--- config.mk ---
export PLATFORM = asap7
export DESIGN_NAME = mod_lsu_ctrl
export DESIGN_NICKNAME = d
export VERILOG_FILES = /design/src/rtl/mod_lsu_ctrl.sv
export SDC_FILE = /design/constraint.sdc
export NUM_CORES = 1
export LEC_CHECK = 0
export BUFFER_PORTS_ARGS = -buffer_cell BUFx2_ASAP7_75t_R
export CELL_PAD_IN_SITES_DETAIL_PLACEMENT = 0
export CELL_PAD_IN_SITES_GLOBAL_PLACEMENT = 1
export CORE_MARGIN = 1.2
export CORE_UTILIZATION = 41
export CORNER = BC
export CTS_BUF_LIST = BUFx16f_ASAP7_75t_R
export DETAILED_ROUTE_END_ITERATION = 8
export PLACE_DENSITY_LB_ADDON = 0.1
export SETUP_SLACK_MARGIN = 40.0
export SYNTH_ARGS = -nofsm -noshare
export SYNTH_HDL_FRONTEND = slang
export SYNTH_SLANG_ARGS = --single-unit
--- constraint.sdc ---
# times in ps, capacitances in fF
create_clock -name clk_i -period 280 [get_ports clk_i]
set_input_delay 42 -clock clk_i [delete_from_list [all_inputs] [get_ports clk_i]]
set_output_delay 42 -clock clk_i [all_outputs]
set_load 1 [all_outputs]
--- src/rtl/mod_lsu_ctrl.sv ---
// Load/store sequencer: decodes funct3/address into a byte-enabled Avalon-style access,
// waits out waitrequest, and returns extended load data with a one-cycle response pulse.
module mod_lsu_ctrl #(
    parameter int unsigned XLEN             = 32,
    parameter int unsigned BYTEENABLE_WIDTH = 4
) (
    input  logic                        clk_i,
    input  logic                        rst_ni,
    input  logic                        req_valid_i,
    output logic                        req_ready_o,
    input  logic                        req_write_i,
    input  logic [2:0]                  funct3_i,
    input  logic [XLEN-1:0]             addr_i,
    input  logic [XLEN-1:0]             wdata_i,
    output logic                        resp_valid_o,
    output logic [XLEN-1:0]             rdata_o,
    output logic                        misaligned_o,
    output logic [XLEN-1:0]             mem_address_o,
    output logic [BYTEENABLE_WIDTH-1:0] mem_byteenable_o,
    output logic                        mem_read_o,
    output logic                        mem_write_o,
    output logic [XLEN-1:0]             mem_writedata_o,
    input  logic                        mem_waitrequest_i,
    input  logic [XLEN-1:0]             mem_readdata_i
);

    localparam logic [2:0] IDLE   = 3'd0;
    localparam logic [2:0] ACCESS = 3'd1;
    localparam logic [2:0] RDATA  = 3'd2;
    localparam logic [2:0] DONE   = 3'd3;
    localparam logic [2:0] ERR    = 3'd4;

    logic [2:0]                  state_q;
    logic                        write_q;
    logic [2:0]                  funct3_q;
    logic [1:0]                  off_q;
    logic                        resp_valid_q;
    logic                        misaligned_q;
    logic [XLEN-1:0]             rdata_q;
    logic [XLEN-1:0]             mem_address_q;
    logic [BYTEENABLE_WIDTH-1:0] mem_byteenable_q;
    logic                        mem_read_q;
    logic                        mem_write_q;
    logic [XLEN-1:0]             mem_writedata_q;

    logic [1:0]                  off;
    logic                        illegal;
    logic                        misaligned;
    logic [BYTEENABLE_WIDTH-1:0] be_dec;
    logic [XLEN-1:0]             wdata_dec;
    logic [XLEN-1:0]             shifted;
    logic [XLEN-1:0]             load_ext;

    assign off = addr_i[1:0];

    always_comb begin
        illegal    = 1'b0;
        misaligned = 1'b0;
        be_dec     = '0;
        wdata_dec  = '0;
        // Loads allow 0,1,2,4,5; stores allow only 0,1,2.
        if (req_write_i) begin
            illegal = funct3_i[2] | (funct3_i[1:0] == 2'b11);
        end else begin
            illegal = (funct3_i[1:0] == 2'b11) | (funct3_i == 3'b110);
        end
        case (funct3_i[1:0])
            2'b00: begin
                be_dec    = BYTEENABLE_WIDTH'(4'b0001) << off;
                wdata_dec = XLEN'(wdata_i[7:0]) << {off, 3'b000};
            end
            2'b01: begin
                be_dec     = BYTEENABLE_WIDTH'(4'b0011) << off;
                wdata_dec  = XLEN'(wdata_i[15:0]) << {off, 3'b000};
                misaligned = (off == 2'b11);
            end
            default: begin
                be_dec     = BYTEENABLE_WIDTH'(4'b1111);
                wdata_dec  = wdata_i;
                misaligned = (off != 2'b00);
            end
        endcase
    end

    always_comb begin
        shifted = mem_readdata_i >> {off_q, 3'b000};
        case (funct3_q)
            3'b000:  load_ext = {{(XLEN-8){shifted[7]}}, shifted[7:0]};
            3'b001:  load_ext = {{(XLEN-16){shifted[15]}}, shifted[15:0]};
            3'b100:  load_ext = {{(XLEN-8){1'b0}}, shifted[7:0]};
            3'b101:  load_ext = {{(XLEN-16){1'b0}}, shifted[15:0]};
            default: load_ext = shifted;
        endcase
    end

    always_ff @(posedge clk_i or negedge rst_ni) begin
        if (!rst_ni) begin
            state_q          <= IDLE;
            write_q          <= 1'b0;
            funct3_q         <= 3'b000;
            off_q            <= 2'b00;
            resp_valid_q     <= 1'b0;
            misaligned_q     <= 1'b0;
            rdata_q          <= '0;
            mem_address_q    <= '0;
            mem_byteenable_q <= '0;
            mem_read_q       <= 1'b0;
            mem_write_q      <= 1'b0;
            mem_writedata_q  <= '0;
        end else begin
            resp_valid_q <= 1'b0;
            misaligned_q <= 1'b0;
            case (state_q)
                IDLE: begin
                    if (req_valid_i) begin
                        write_q  <= req_write_i;
                        funct3_q <= funct3_i;
                        off_q    <= off;
                        rdata_q  <= '0;
                        if (illegal || misaligned) begin
                            state_q <= ERR;
                        end else begin
                            state_q          <= ACCESS;
                            mem_address_q    <= {addr_i[XLEN-1:2], 2'b00};
                            mem_byteenable_q <= be_dec;
                            mem_writedata_q  <= wdata_dec;
                            mem_read_q       <= ~req_write_i;
                            mem_write_q      <= req_write_i;
                        end
                    end
                end
                ACCESS: begin
                    if (!mem_waitrequest_i) begin
                        mem_read_q  <= 1'b0;
                        mem_write_q <= 1'b0;
                        state_q     <= write_q ? DONE : RDATA;
                    end
                end
                RDATA: begin
                    rdata_q <= load_ext;
                    state_q <= DONE;
                end
                DONE: begin
                    resp_valid_q <= 1'b1;
                    state_q      <= IDLE;
                end
                ERR: begin
                    resp_valid_q <= 1'b1;
                    misaligned_q <= 1'b1;
                    rdata_q      <= '0;
                    state_q      <= IDLE;
                end
                default: state_q <= IDLE;
            endcase
        end
    end

    assign req_ready_o      = (state_q == IDLE);
    assign resp_valid_o     = resp_valid_q;
    assign misaligned_o     = misaligned_q;
    assign rdata_o          = rdata_q;
    assign mem_address_o    = mem_address_q;
    assign mem_byteenable_o = mem_byteenable_q;
    assign mem_read_o       = mem_read_q;
    assign mem_write_o      = mem_write_q;
    assign mem_writedata_o  = mem_writedata_q;

endmodule

Word-level counts from Yosys, hierarchy flattened
Index checks and enable logic that the tools add are counted.
{"block": "word_totals", "ff_bits": 111, "input_bits": 104, "output_inout_bits": 105, "word_cells": 69}
{"block": "op_classes", "eq_ne": 14, "n_shift": 5, "mux": 21, "bitwise_logic": 4, "n_reduce_logical": 13}
{"op": "32-bit one-hot mux with 4 select lines", "count": 1}
{"op": "32-bit one-hot mux with 3 select lines", "count": 1}
{"op": "32-bit one-hot mux with 2 select lines", "count": 1}
{"op": "32-bit two-way mux", "count": 1}
{"op": "16-bit by 5-bit left shift with 32-bit output", "count": 1}
{"op": "8-bit by 5-bit left shift with 32-bit output", "count": 1}
{"op": "32-bit by 5-bit right shift with 32-bit output", "count": 1}
{"op": "3-bit equality test (second input constant)", "count": 4}
{"op": "1-bit two-way mux", "count": 9}
{"op": "3-bit two-way mux", "count": 3}
{"op": "3-bit one-hot mux with 3 select lines", "count": 1}
{"op": "4-bit one-hot mux with 2 select lines", "count": 1}
{"op": "3-bit by 1-bit equality test with 1-bit output (second input constant)", "count": 2}
{"op": "3-bit by 2-bit equality test with 1-bit output (second input constant)", "count": 2}
{"op": "3-bit logical NOT", "count": 2}
{"op": "2-bit inequality test (second input constant)", "count": 3}
{"op": "1-bit one-hot mux with 2 select lines", "count": 3}
{"op": "2-bit AND reduction", "count": 3}
{"op": "2-bit equality test (second input constant)", "count": 2}
{"op": "4-bit AND reduction", "count": 1}
{"op": "2-bit nonzero test", "count": 2}
{"op": "1-bit by 2-bit left shift with 4-bit output (first input constant)", "count": 1}
{"op": "2-bit by 2-bit left shift with 4-bit output (first input constant)", "count": 1}
{"op": "3-bit AND reduction", "count": 1}
{"op": "7 further kinds", "count": 9}

Depth between registers and ports, before layout
Gate-level depths: netlist of the first run.
{"block": "logic_depth", "depth_word": 7, "depth_mapped": 8, "depth_no_buf": 5}

Worst setup path after synthesis of the first run
OpenSTA, ideal clock, no wires.
{"block": "synth_timing", "path_type": "register to register", "start": "reg off_q[1]", "end": "reg rdata_q[19], in the netlist rdata_o[19]", "setup_ps": 14.8, "arrival_ps": 196.5, "required_time_ps": 265.2, "setup_slack_ps": 68.7, "path_stages_with_launch": 8, "path_buffers": 3, "period_less_slack_ps": 211.3, "cell_sequence": "DFFASRHQNx1 -> BUFx2 -> OA211x2 -> OR4x1 -> BUFx6f -> AOI21x1 -> BUFx6f -> AO221x2"}
{"block": "synth_via", "elab_chain_cells": 3}
{"element": "from (decl)", "line": "36", "source": "logic [1:0] off_q;"}
{"element": "from (signal assigned)", "line": "101", "source": "off_q <= 2'b00;"}
{"element": "from (signal assigned)", "line": "118", "source": "off_q <= off;"}
{"element": "32-bit by 5-bit right shift with 32-bit output", "line": "86", "source": "shifted = mem_readdata_i >> {off_q, 3'b000};"}
{"element": "32-bit one-hot mux with 4 select lines", "line": "87", "source": "case (funct3_q)"}
{"element": "32-bit one-hot mux with 3 select lines", "line": "113", "source": "case (state_q)"}
{"element": "to (signal assigned)", "line": "140", "source": "rdata_q <= load_ext;"}
{"element": "to (decl)", "line": "39", "source": "logic [XLEN-1:0] rdata_q;"}
No other way between the ends.
A chain may end at the register's enable or synchronous reset.

Final worst setup path of the first run
{"block": "layout_timing", "start": "in addr_i[0]", "end": "reg mem_writedata_q[23], in the netlist mem_writedata_o[23]"}
{"block": "layout_via", "elab_chain_cells": 5, "elab_cells_between_ends": 9, "classes_between": "1 x eq/ne; 2 x shift; 2 x mux; 1 x bitwise; 3 x reduce/logical"}
{"element": "from (decl)", "line": "13", "source": "input logic [XLEN-1:0] addr_i,"}
{"element": "branches (longest 5 deep; another with 16-bit by 5-bit left shift with 32-bit output)"}
{"element": "to (signal assigned)", "line": "126", "source": "mem_writedata_q <= wdata_dec;"}
{"element": "to (decl)", "line": "44", "source": "logic [XLEN-1:0] mem_writedata_q;"}
Parallel ways; which one is timed is not known.

==> impl_results.md, run 1 <==
* GR Overflow Total at 0
* Starting Density at 42.3%
* HPWL after DPL at between 1.5 and 2 mm
* Largest net degree at the start of global routing at 49
* Proportion of synthesized chip area in sequential cells at 49.3%
* Cell type group with the largest total delay on the critical path: compound AO/OA/AOI/OAI gates
* Antenna diodes at 0
* Number of optimization iterations in the first detailed-route pass at 4
* Crit path kind: in -> reg
* Insertion delay of the later-clocked pin in the worst-skew pair at roughly 38 ps
* Area added between synthesis and finish at 28.9%
* Most repeated cell in the gate-level netlist after synthesis: INVx1_ASAP7_75t_R
* Data required time of the worst path at between 300 and 400 ps
* Row count at 52
* First-pass GRT wire length at between 3 and 4 mm
* Placer Congestion at 0.580
* Number of routed nets with antenna violations at 0
* Final std cell area, no fill at 110 sq um
* Post-route worst setup slack at 48.9 ps
* Die height at 16.8 um
* Internal power at approximately 2.0 mW
* Total cell area at the placement stage at roughly 110 sq um
* CTS tree: done
* Power density cells at 28500 nW/um^2
* Vias post-DR at ~7000
* CP Launch Type: primary input
* Clock root cell: BUFx16f_ASAP7_75t_R
* Area contributors post-synth: DFFASRHQNx1_ASAP7_75t_R, AO21x1_ASAP7_75t_R, INVx1_ASAP7_75t_R
* Pwr Total at 3.13 mW
* Average wire per cell in the routed design at about 2.2 um
* Number of nets in the finished design at ~1000
* Switching fraction of total power at between 30% and 40%
* Routed wire length at ~2.3 mm
* Run status: finished, final reports clean
* Worst flop-to-flop path endpoint: mem_writedata_o[2]
* Vias/cell at between 6 and 7
* Maximum operating frequency at approximately 4.3 GHz
* Source of the worst register-to-register timing path: state_q[0]
* Count of cell types in the netlist at 29
* Fraction of registers with async set or reset after synthesis at 100%
* Num CTS Buffers at 9
* Reg area at 42.1 sq um
* Arrival time of the worst setup path at 263 ps
* Warnings, synthesis at 1
* Die width at ~17 um
* Number of buffers on the longest clock path at 2
* Placed cells at about 1000
* Unrepaired setup endpoints after global routing: false
* Gate Count Post-Synth at around 600
* Clock-pin slew of the registers on the worst-case setup and hold paths at between 10 and 15 ps
* Sequential group share of total power at about a third
* Number of buffer and inverter instances along the worst setup path at 2
* Setup violations, final at 0
* Worst Reg2Reg Path Length in Cells at 5
* Number of primary I/O pins at about 210
* Total number of clock tree sinks at approximately 110
* DRC violation total after the first TritonRoute iteration at ~250
* Core area at 202 sq um
* Post-route clock period utilization at between 80% and 90%
* Gr usage total at under 10%
* Most frequent cells after synthesis: INVx1_ASAP7_75t_R, DFFASRHQNx1_ASAP7_75t_R, AO21x1_ASAP7_75t_R
* Clock period minus final worst setup slack at about 230 ps
* Combinational power share at between 40% and 50%
* Max-slew headroom at the worst pin at about 64%
* Die Outline Area at about 280 sq um
* Flip-flop and latch count after synthesis at 111
* HP Class: in -> async
* Yosys top cell by area: DFFASRHQNx1_ASAP7_75t_R
* Total negative slack for setup checks at 0 ps
* Switching Power at 1.12 mW
* Final count of pins violating max slew at 0
* Setup skew after layout at ~2.9 ps
* Share of the synthesized area in the top cell type at 49.3%
* Number of max-capacitance violations reported at 0
* Largest fanout on the critical path at 35
* Number of buffer cells added on primary ports at approximately 210
* Fillers at about 1200
* Area of the mapped netlist at 85.4 sq um
* Fraction of layout instances using a drive strength above 1 at a little over a third
* Minimum setup slack among reg-to-reg paths at between 40 and 50 ps
* Cell at the slowest stage of the critical path: AND2x2_ASAP7_75t_R
* Peak VDD IR at between 6 and 7 mV
* Cell chain of the critical path: BUFx2 -> OR2x2 -> AOI221x1 -> BUFx3 -> AND2x2 -> OA211x2 -> AO21x1
* Number of H-tree levels at 3
* Final hold violation count at 0
* Largest stage delay, worst path at 49 ps
* Combined area of the multi-input logic cells at 34.5 sq um
* Via count of the first global-routing pass at between 6000 and 7000
* Post-Place Setup Slack at 11.9 ps
* Top FF cell, synth: DFFASRHQNx1_ASAP7_75t_R
* Post-Synthesis Mean Instance Area at approximately 0.14 sq um
* Clock group share of total power at 17.7%
* Layout Cells excl Fill at around 1000
* Worst Setup End Kind: register
* Pin slew with the least headroom to its limit at 115 ps
* Post-route DRC violation count at 0
* Static leakage power at a little over 50 nW
-- area by class of cell --
type | instances | area share [%]
Inverter | 119 | 4.78
Tie cell | 113 | 4.49
Timing Repair Buffer | 224 | 15.2
Clock buffer | 9 | 2.62
Tap cell | 104 | 2.76
Sequential cell | 111 | 38.2
Multi-Input combinational cell | 339 | 31.3
Clock inverter | 7 | 0.530
-- registers in the layout, indices dropped and copies added, names as in the netlist --
name and count:
state_q 3, mem_write_o 1, off_q 2, mem_read_o 1
mem_byteenable_o 4, mem_address_o 30, misaligned_o 1, funct3_q 3
mem_writedata_o 32, rdata_o 32, resp_valid_o 1, write_q 1
-- routing by layer --
layer / up-vias / share of wire (%) / wire length [um] / GRT usage (%)
M2: 3778 / 36 / 816 / 21.7
M6: 0 / 0 / 0 / 0
M5: 2 / 6.3 / 143 / 4.05
M3: 562 / 46 / 1040 / 18.5
M1: 2571 / - / - / -
M7: - / 0 / 0 / 0
M4: 130 / 11 / 257 / 3.11
-- timing repair --
action | CTS | global route
hold buffers | 0 | 0
setup endpoints to repair | 0 | 18
setup buffers | 0 | 2
resized for setup | 0 | 1
-- cell usage in the layout, fill, tap and decap left out, types with 10 or more instances in the layout --
cell type                count
AND2x2_ASAP7_75t_R          35
AND3x1_ASAP7_75t_R          43
AO21x1_ASAP7_75t_R         106
AO221x1_ASAP7_75t_R         30
AO221x2_ASAP7_75t_R         10
AOI21x1_ASAP7_75t_R         10
BUFx2_ASAP7_75t_R          206
BUFx3_ASAP7_75t_R           15
DFFASRHQNx1_ASAP7_75t_R    111
INVx1_ASAP7_75t_R          119
NAND2x1_ASAP7_75t_R         18
OA211x2_ASAP7_75t_R         11
OA21x2_ASAP7_75t_R          23
OAI21x1_ASAP7_75t_R         17
TIEHIx1_ASAP7_75t_R        111
-- how the worst max path moves through the flow --
stage | start | endpoint | slack [ps] | depth (start not counted)
6_report | addr_i[0] | mem_writedata_o[23] | 49 | 7
2_1_floorplan | off_q[1] | rdata_o[19] | 69 | 7
3_5_place_dp | funct3_i[0] | mem_writedata_o[21] | 12 | 7
5_1_grt | state_q[0] | mem_writedata_o[2] | 41 | 5
3_3_place_gp | funct3_i[0] | mem_writedata_o[18] | 14 | 7
4_1_cts | state_q[1] | mem_writedata_o[2] | 45 | 5
-- power by group through the flow --
stage / sequential [mW] / clock, mW / combinational, mW
global route: 1.11 / 0.575 / 1.57
CTS: 1.10 / 0.559 / 1.49
detailed placement: 1.11 / 0 / 1.49
global placement: 1.10 / 0 / 1.48
floorplan: 1.08 / 0 / 1.07
finish: 1.09 / 0.554 / 1.49
-- metrics by stage --
| step | utilization, % | hold WS (ps) |
|---|---|---|
| floorplan | - | 25.1 |
| global placement | 52.7 | 38.1 |
| detailed placement | 52.7 | 38.1 |
| CTS | 54.5 | 3.79 |
| global route | 54.6 | 4.45 |
| finish | 54.6 | 5.20 |
-- worst register-to-register path, delay by kind of cell, from the launching register on --
kind	cells	stage delay, ps
and+or+nand+nor	3	106
buffers and inverters	1	30
DFF	1	58
AOI/OAI and AO/OA	1	22
-- logic make-up (layout without fill, tap and decap cells) --
family,after synthesis,in the layout,share of synthesized area [%]
simple gates,122,122,12.9
buf+inv,163,359,10.3
other cells,2,113,0.102
flops,111,111,49.3
compound gates,217,217,27.5
Note: power is estimated with default switching activity, not from simulation.
==> run 2: changes to the inputs <==
Settings changed: ABC_AREA set to 1, CORE_UTILIZATION 41 to 37.
Clock period 280 ps to 200 ps, I/O delays scaled along.
==> run 2 against run 1 <==
Clock power is 43% higher. Non-clock buffer count grew 65. Setup slack got worse by 25 ps. Total power up 62%. Final cell count grew 18%. Clock skew increased by 0.18 ps. Sequential power increased by 47%. Sequential cell count is the same.
==> impl_results.md, run 2 <==
* Run status: finished, final reports clean (unchanged)
* Logic depth of the worst setup path including buffers at 7 (unchanged)
* Most common cell after layout, fill and taps aside: BUFx2_ASAP7_75t_R (unchanged)
* Largest fanout on the critical path at 12 (was 35)
* Largest stage delay, worst path at 47 ps (was 49 ps)
* Area added between synthesis and finish at 38.0% (was 28.9%)
* Clock period minus final worst setup slack at 176 ps
* Cell chain of the critical path: AND3x4 -> NAND2x2 -> NOR2x2 -> BUFx6f -> BUFx12f -> NOR2x1 -> AO21x1 (was BUFx2 -> OR2x2 -> AOI221x1 -> BUFx3 -> AND2x2 -> OA211x2 -> AO21x1)
* Number of nets in the finished design at 1190 (was 1021)
* Placer Congestion at 0.534 (was 0.580)
* Switching fraction of total power at 39.8% (was 35.8%)
* Most frequent cells after synthesis: INVx1_ASAP7_75t_R, DFFASRHQNx1_ASAP7_75t_R, AO21x1_ASAP7_75t_R (unchanged)
* Top FF cell, synth: DFFASRHQNx1_ASAP7_75t_R (unchanged)
* Number of buffer cells added on primary ports at 206 (unchanged)
* Count of cell types in the netlist at 24 (was 29)
* GR Overflow Total at 0 (unchanged)
* Data required time of the worst path at 225 ps (was 312 ps)
* Num CTS Buffers at 9 (unchanged)
* Sequential group share of total power at 31.4% (was 34.9%)
* Flip-flop and latch count after synthesis at 111 (unchanged)
* HP Class: in -> reg (was in -> async)
* Final count of pins violating max slew at 0 (unchanged)
* Maximum operating frequency at 5.67 GHz
* Final hold violation count at 0 (unchanged)
* Most repeated cell in the gate-level netlist after synthesis: INVx1_ASAP7_75t_R (unchanged)
* Clock root cell: BUFx16f_ASAP7_75t_R (unchanged)
* Die Outline Area at 334 sq um (was 283 sq um)
* Yosys top cell by area: DFFASRHQNx1_ASAP7_75t_R (unchanged)
* Number of cells on the worst hold path at 2
* Die height at 18.3 um (was 16.8 um)
* Post-route DRC violation count at 0 (unchanged)
* Final std cell area, no fill at 129 sq um (was 110 sq um)
* Worst Reg2Reg Path Length in Cells at 7 (was 5)
* Number of routed nets with antenna violations at 0 (unchanged)
* First-pass GRT wire length at 3.76 mm (was 3.49 mm)
* Fraction of layout instances using a drive strength above 1 at 34.6% (was 35.4%)
* Share of the synthesized area in the top cell type at 45.1% (was 49.3%)
* Commonest cells after routing, fill and taps aside: BUFx2_ASAP7_75t_R, INVx1_ASAP7_75t_R, DFFASRHQNx1_ASAP7_75t_R, TIEHIx1_ASAP7_75t_R, AO21x1_ASAP7_75t_R (unchanged)
* Routed wire length at 2.46 mm (was 2.25 mm)
* Area contributors post-synth: DFFASRHQNx1_ASAP7_75t_R, AO21x1_ASAP7_75t_R, NOR2x1_ASAP7_75t_R (was DFFASRHQNx1_ASAP7_75t_R, AO21x1_ASAP7_75t_R, INVx1_ASAP7_75t_R)
* Total number of clock tree sinks at 111 (unchanged)
* Minimum hold slack at 1.74 ps (was 5.20 ps)
* Static leakage power at 63.0 nW (was 51.5 nW)
* Largest net degree at the start of global routing at 28 (was 49)
* Fraction of registers with async set or reset after synthesis at 100% (unchanged)
* Number of buffer and inverter instances along the worst setup path at 2 (unchanged)
* Clock-pin slew of the registers on the worst-case setup and hold paths at 14 ps (was 12 ps)
* Setup skew after layout at 3.07 ps (was 2.89 ps)
* Via count of the first global-routing pass at 6983 (was 6723)
* Warnings, synthesis at 1 (unchanged)
* Insertion delay of the later-clocked pin in the worst-skew pair at 39 ps (was 38 ps)
* Clock group share of total power at 15.6% (was 17.7%)
* Antenna diodes at 0 (unchanged)
* Post-layout utilization of the core at 52.0% (was 54.6%)
* Number of optimization iterations in the first detailed-route pass at 3 (was 4)
* Arrival time of the worst setup path at 201 ps (was 263 ps)
* Power density cells at 39400 nW/um^2 (was 28500 nW/um^2)
* Internal power at 3.06 mW (was 2.01 mW)
* Combinational power share at 53.0% (was 47.4%)
* Number of H-tree levels at 3 (unchanged)
* Number of buffers on the longest clock path at 2 (unchanged)
* CTS tree: done (unchanged)
* DRC violation total after the first TritonRoute iteration at 187 (was 254)
* Peak VDD IR at 11.4 mV (was 6.25 mV)
* Setup violations, final at 0 (unchanged)
* Die width at 18.3 um (was 16.8 um)
* Post-Synthesis Mean Instance Area at 0.131 sq um (was 0.139 sq um)
* Number of primary I/O pins at 209 (unchanged)
* Total cell area at the placement stage at 118 sq um (was 106 sq um)
* Worst Setup End Kind: register (unchanged)
* Vias post-DR at 7414 (was 7043)
* Row count at 58 (was 52)
* Number of max-capacitance violations reported at 0 (unchanged)
* Area of the mapped netlist at 93.4 sq um (was 85.4 sq um)
* Cell at the slowest stage of the critical path: DFFASRHQNx1_ASAP7_75t_R (was AND2x2_ASAP7_75t_R)
* Unrepaired setup endpoints after global routing: true (was false)
* Gate Count Post-Synth at 713 (was 615)
* Post-route clock period utilization at between 80 and 90%
* Proportion of synthesized chip area in sequential cells at 45.1% (was 49.3%)
* Total negative slack for setup checks at 0 ps (unchanged)
* Vias/cell at 6.15 (was 6.86)
* Starting Density at 37.7% (was 42.3%)
* HPWL after DPL at 1.87 mm (was 1.76 mm)
* Max-slew headroom at the worst pin at 74.5% (was 64.1%)
* Pin slew with the least headroom to its limit at 81.5 ps (was 115 ps)
* Average wire per cell in the routed design at 2.04 um (was 2.19 um)
* Gr usage total at 8.72% (was 9.61%)
* Crit path kind: reg -> reg (was in -> reg)
* Core area at 248 sq um (was 202 sq um)
* CP Launch Type: register (was primary input)
* Cell type group with the largest total delay on the critical path: simple AND/OR/NAND/NOR gates (was compound AO/OA/AOI/OAI gates)
* Switching Power at 2.02 mW (was 1.12 mW)
[run 2: changes by cell type in the layout (fill, tap and decap cells not counted), moves of 20 or more]
cell,change
AND3x1_ASAP7_75t_R,-39
OAI22x1_ASAP7_75t_R,+25
BUFx6f_ASAP7_75t_R,+22
NOR2x1_ASAP7_75t_R,+90
AO221x1_ASAP7_75t_R,-30
OAI21x1_ASAP7_75t_R,+54
AND2x2_ASAP7_75t_R,-25
BUFx3_ASAP7_75t_R,+22
INVx1_ASAP7_75t_R,+20
[run 2: power groups by stage]
| stage | combinational [mW] | clock (mW) | sequential [mW] |
|---|---|---|---|
| after floorplan | 1.88 | 0 | 1.56 |
| after global placement | 2.43 | 0 | 1.61 |
| after detailed placement | 2.44 | 0 | 1.61 |
| after CTS | 2.63 | 0.802 | 1.59 |
| after global routing | 2.84 | 0.826 | 1.62 |
| final | 2.69 | 0.794 | 1.60 |
[run 2: layer usage]
| metal | part of all wire (%) | wire length [um] | vias up | track usage [%] |
|---|---|---|---|---|
| M2 | 39 | 969 | 4043 | 19.5 |
| M5 | 4.6 | 113 | 2 | 2.96 |
| M6 | 0 | 0 | 0 | 0 |
| M3 | 48 | 1180 | 360 | 17.2 |
| M1 | - | - | 2885 | - |
| M4 | 7.8 | 191 | 124 | 3.10 |
| M7 | 0 | 0 | - | 0 |
[run 2: through the flow]
step	power [mW]	cells	setup WS [ps]
floorplan	3.44	824	21.5
global placement	4.04	1143	10.8
detailed placement	4.04	1143	8.13
CTS	5.02	1188	26.0
global route	5.29	1206	18.0
finish	5.08	1206	23.7
[run 2: kinds of logic (layout without fill, tap and decap cells)]
family          after synthesis  after routing  synth area share (%)
compound gates              256            256                  29.3
buf+inv                     192            457                  10.7
simple gates                152            153                  14.8
flops                       111            111                  45.1
other cells                   2            113                0.0937
[run 2: path summary, 6_finish.rpt]
kind / from / end / slack [ps]
min in group asynchronous: rst_ni / rdata_o[4] / 11
setup reg to reg: state_q[2] / mem_address_o[19] / 24
setup / recovery: state_q[2] / mem_address_o[19] / 24
hold / removal: addr_i[20] / mem_address_o[20] / 2
max in group asynchronous: rst_ni / mem_writedata_o[1] / 119
hold reg to reg: rdata_o[26] / rdata_o[26] / 38
[run 2: what timing repair did]
action | CTS | global route
hold buffers | 6 | 7
pin swaps | 17 | 19
endpoints found under the hold margin | 7 | 7
cloned | 7 | 5
setup endpoints to repair | 104 | 103
setup buffers | 17 | 6
resized for setup | 34 | 40
[run 2: cell type report]
cell class / instances / area, sq um
inverters: 151 / 6.98
repair buffers: 289 / 24.7
multi-input cells: 409 / 42.7
fillers: 1507 / 119
tie cells: 113 / 4.94
repair inverters: 2 / 0.175
clock buffers: 9 / 2.89
clock inverters: 6 / 0.991
flip-flops and latches: 111 / 42.1
well taps: 116 / 3.38
==> run 3: changes to the inputs <==
Settings changed: ABC_AREA 1 to unset.
==> run 3 against run 2 <==
Clock-buffer cell count did not move. Sequential share of layout area rose by 3.1 points. Non-clock buffer count fell by 27. Die area fell by 7.5%. Setup slack got worse by 14 ps. Largest cell class is now sequential cells. Largest power group unchanged.
==> impl_results.md, run 3 (synthesized netlist as in run 1, its figures left out) <==
* Total number of clock tree sinks at 111 (unchanged)
* Placer Congestion at 0.564 (was 0.534)
* Die height at 17.6 um (was 18.3 um)
* Combined area of the multi-input logic cells at 35.2 sq um (was 42.7 sq um)
* Number of max-capacitance violations reported at 0 (unchanged)
* Cell type group with the largest total delay on the critical path: compound AO/OA/AOI/OAI gates (was simple AND/OR/NAND/NOR gates)
* Pwr Total at 4.70 mW (was 5.08 mW)
* GR Overflow Total at 0 (unchanged)
* Detail Route M3 WL at 1.17 mm (was 1.18 mm)
* Antenna diodes at 0 (unchanged)
* Die Outline Area at 309 sq um (was 334 sq um)
* Post-Place Setup Slack at 4.21 ps (was 8.13 ps)
* Final std cell area, no fill at 118 sq um (was 129 sq um)
* DRC violation total after the first TritonRoute iteration at 236 (was 187)
* Clock-pin slew of the registers on the worst-case setup and hold paths at 15 ps (was 14 ps)
* Cell seen most often among critical-path stages: BUFx6f_ASAP7_75t_R
* Most common cell after layout, fill and taps aside: BUFx2_ASAP7_75t_R (unchanged)
* Die width at 17.6 um (was 18.3 um)
* Number of buffers on the longest clock path at 2 (unchanged)
* HP Class: in -> reg (unchanged)
* Worst Reg2Reg Path Length in Cells at 7 (unchanged)
* Via count of the first global-routing pass at 6885 (was 6983)
* Largest net degree at the start of global routing at 37 (was 28)
* Post-route clock period utilization at 95.1% (was 88.1%)
* Commonest cells after routing, fill and taps aside: BUFx2_ASAP7_75t_R, INVx1_ASAP7_75t_R, DFFASRHQNx1_ASAP7_75t_R, TIEHIx1_ASAP7_75t_R, AO21x1_ASAP7_75t_R (unchanged)
* Number of cells on the worst hold path at 2 (unchanged)
* Number of nets in the finished design at 1061 (was 1190)
* Arrival time of the worst setup path at 214 ps (was 201 ps)
* Number of primary I/O pins at 209 (unchanged)
* Largest stage delay, worst path at 46 ps (was 47 ps)
* Gr usage total at 9.51% (was 8.72%)
* Routed wire length at 2.45 mm (was 2.46 mm)
* Vias/cell at 6.81 (was 6.15)
* Core area at 225 sq um (was 248 sq um)
* Max-slew headroom at the worst pin at 63.8% (was 74.5%)
* Static leakage power at 60.9 nW (was 63.0 nW)
* Peak VDD IR at 10.0 mV (was 11.4 mV)
* Number of buffer and inverter instances along the worst setup path at 2 (unchanged)
* Crit path kind: reg -> reg (unchanged)
* Reg area at 42.1 sq um (unchanged)
* Total cell area at the placement stage at 109 sq um (was 118 sq um)
* Num CTS Buffers at 9 (unchanged)
* Data required time of the worst path at 224 ps (was 225 ps)
* Number of optimization iterations in the first detailed-route pass at 4 (was 3)
* Final count of pins violating max slew at 0 (unchanged)
* Number of buffer cells added on primary ports at 206 (unchanged)
* Pin slew with the least headroom to its limit at 116 ps (was 81.5 ps)
* Cell chain of the critical path: BUFx6f -> NAND2x1 -> OA211x2 -> OR4x1 -> AOI21x1 -> BUFx6f -> AO221x2 (was AND3x4 -> NAND2x2 -> NOR2x2 -> BUFx6f -> BUFx12f -> NOR2x1 -> AO21x1)
* Insertion delay of the later-clocked pin in the worst-skew pair at 39 ps (about the same)
* Clock root cell: BUFx16f_ASAP7_75t_R (unchanged)
* M4 wire len at 285 um (was 191 um)
* Run status: finished, final reports clean (unchanged)
* Number of routed nets with antenna violations at 0 (unchanged)
* HPWL after DPL at 1.82 mm (was 1.87 mm)
* Worst Setup End Kind: register (unchanged)
* Minimum hold slack at 2.09 ps (was 1.74 ps)
* Clock period minus final worst setup slack at 190 ps (was 176 ps)
* Setup violations, final at 0 (unchanged)
* Number of H-tree levels at 3 (unchanged)
* Vias post-DR at 7295 (was 7414)
* Row count at 55 (was 58)
* Maximum operating frequency at 5.26 GHz (was 5.67 GHz)
* First-pass GRT wire length at 3.67 mm (was 3.76 mm)
* Post-route DRC violation count at 0 (unchanged)
* Fraction of layout instances using a drive strength above 1 at 39.3% (was 34.6%)
* CTS tree: done (unchanged)
* Wire length on M2 at 873 um (was 969 um)
* Final hold violation count at 0 (unchanged)
* Logic depth of the worst setup path including buffers at 7 (unchanged)
* Post-route worst setup slack at 9.89 ps (was 23.7 ps)
* Setup skew after layout at 3.28 ps (was 3.07 ps)
* Cell at the slowest stage of the critical path: DFFASRHQNx1_ASAP7_75t_R (unchanged)
* Fillers at 1226 (was 1507)
* Power density cells at 40000 nW/um^2 (was 39400 nW/um^2)
* CP Launch Type: register (unchanged)
* Largest fanout on the critical path at 16 (was 12)
* Average wire per cell in the routed design at 2.28 um (was 2.04 um)
* Unrepaired setup endpoints after global routing: true (unchanged)
* Area added between synthesis and finish at 37.7% (was 38.0%)
* Starting Density at 38.0% (was 37.7%)
==> run 3: metal layers <==
layer	share of wire (%)	vias up	GRT usage [%]
M4	12	142	3.86
M1	-	2653	-
M5	4.7	0	2.93
M2	36	3944	20.8
M3	48	556	19.1
M7	0	-	0
M6	0	0	0
==> run 3: cell type report <==
| class | instances | share of cell area (%) |
|---|---|---|
| Clock inverter | 7 | 0.880 |
| Timing Repair Buffer | 262 | 19.5 |
| Clock buffer | 9 | 2.46 |
| Inverter | 119 | 4.50 |
| Tie cell | 113 | 4.20 |
| Multi-Input combinational cell | 341 | 30.0 |
| Tap cell | 110 | 2.73 |
| Sequential cell | 111 | 35.8 |
==> run 3: path summary, 6_finish.rpt <==
path,slack (ps),startpoint,end
worst max-delay path,10,off_q[1],rdata_o[27]
worst min-delay path,2,wdata_i[3],mem_writedata_o[3]
worst max register to register,10,off_q[1],rdata_o[27]
worst min register to register,38,rdata_o[5],rdata_o[5]
max in group asynchronous,121,rst_ni,mem_writedata_o[27]
min in group asynchronous,13,rst_ni,mem_writedata_o[26]
==> run 3: worst register-to-register path, stage by stage, from the launching register on <==
cell	delay, ps
DFFASRHQNx1_ASAP7_75t_R	46
BUFx6f_ASAP7_75t_R	17
NAND2x1_ASAP7_75t_R	6
OA211x2_ASAP7_75t_R	26
OR4x1_ASAP7_75t_R	30
AOI21x1_ASAP7_75t_R	12
BUFx6f_ASAP7_75t_R	18
AO221x2_ASAP7_75t_R	19
==> run 3: per-stage QoR <==
stage	std cells	utilization [%]	setup TNS, ps
final	1072	52.4	0
after global routing	1072	52.4	0
after CTS	1066	51.8	0
after detailed placement	1030	48.3	0
after global placement	1030	48.3	0
after floorplan	726	-	-57.8
==> run 3: repair_timing <==
action / in CTS / in global routing
setup buffers: 10 / 4
endpoints found under the setup margin: 93 / 108
gates cloned: 9 / 2
gates resized for setup: 50 / 18
hold buffers: 1 / 0
pin swaps: 15 / 22
endpoints found under the hold margin: 2 / 0
==> run 3: report_power, final <==
part | internal (mW) | switching (mW) | leakage [nW]
registers | 1.36 | 0.148 | 12.3
clock network | 0.434 | 0.358 | 3.44
logic | 1.25 | 1.15 | 45.1
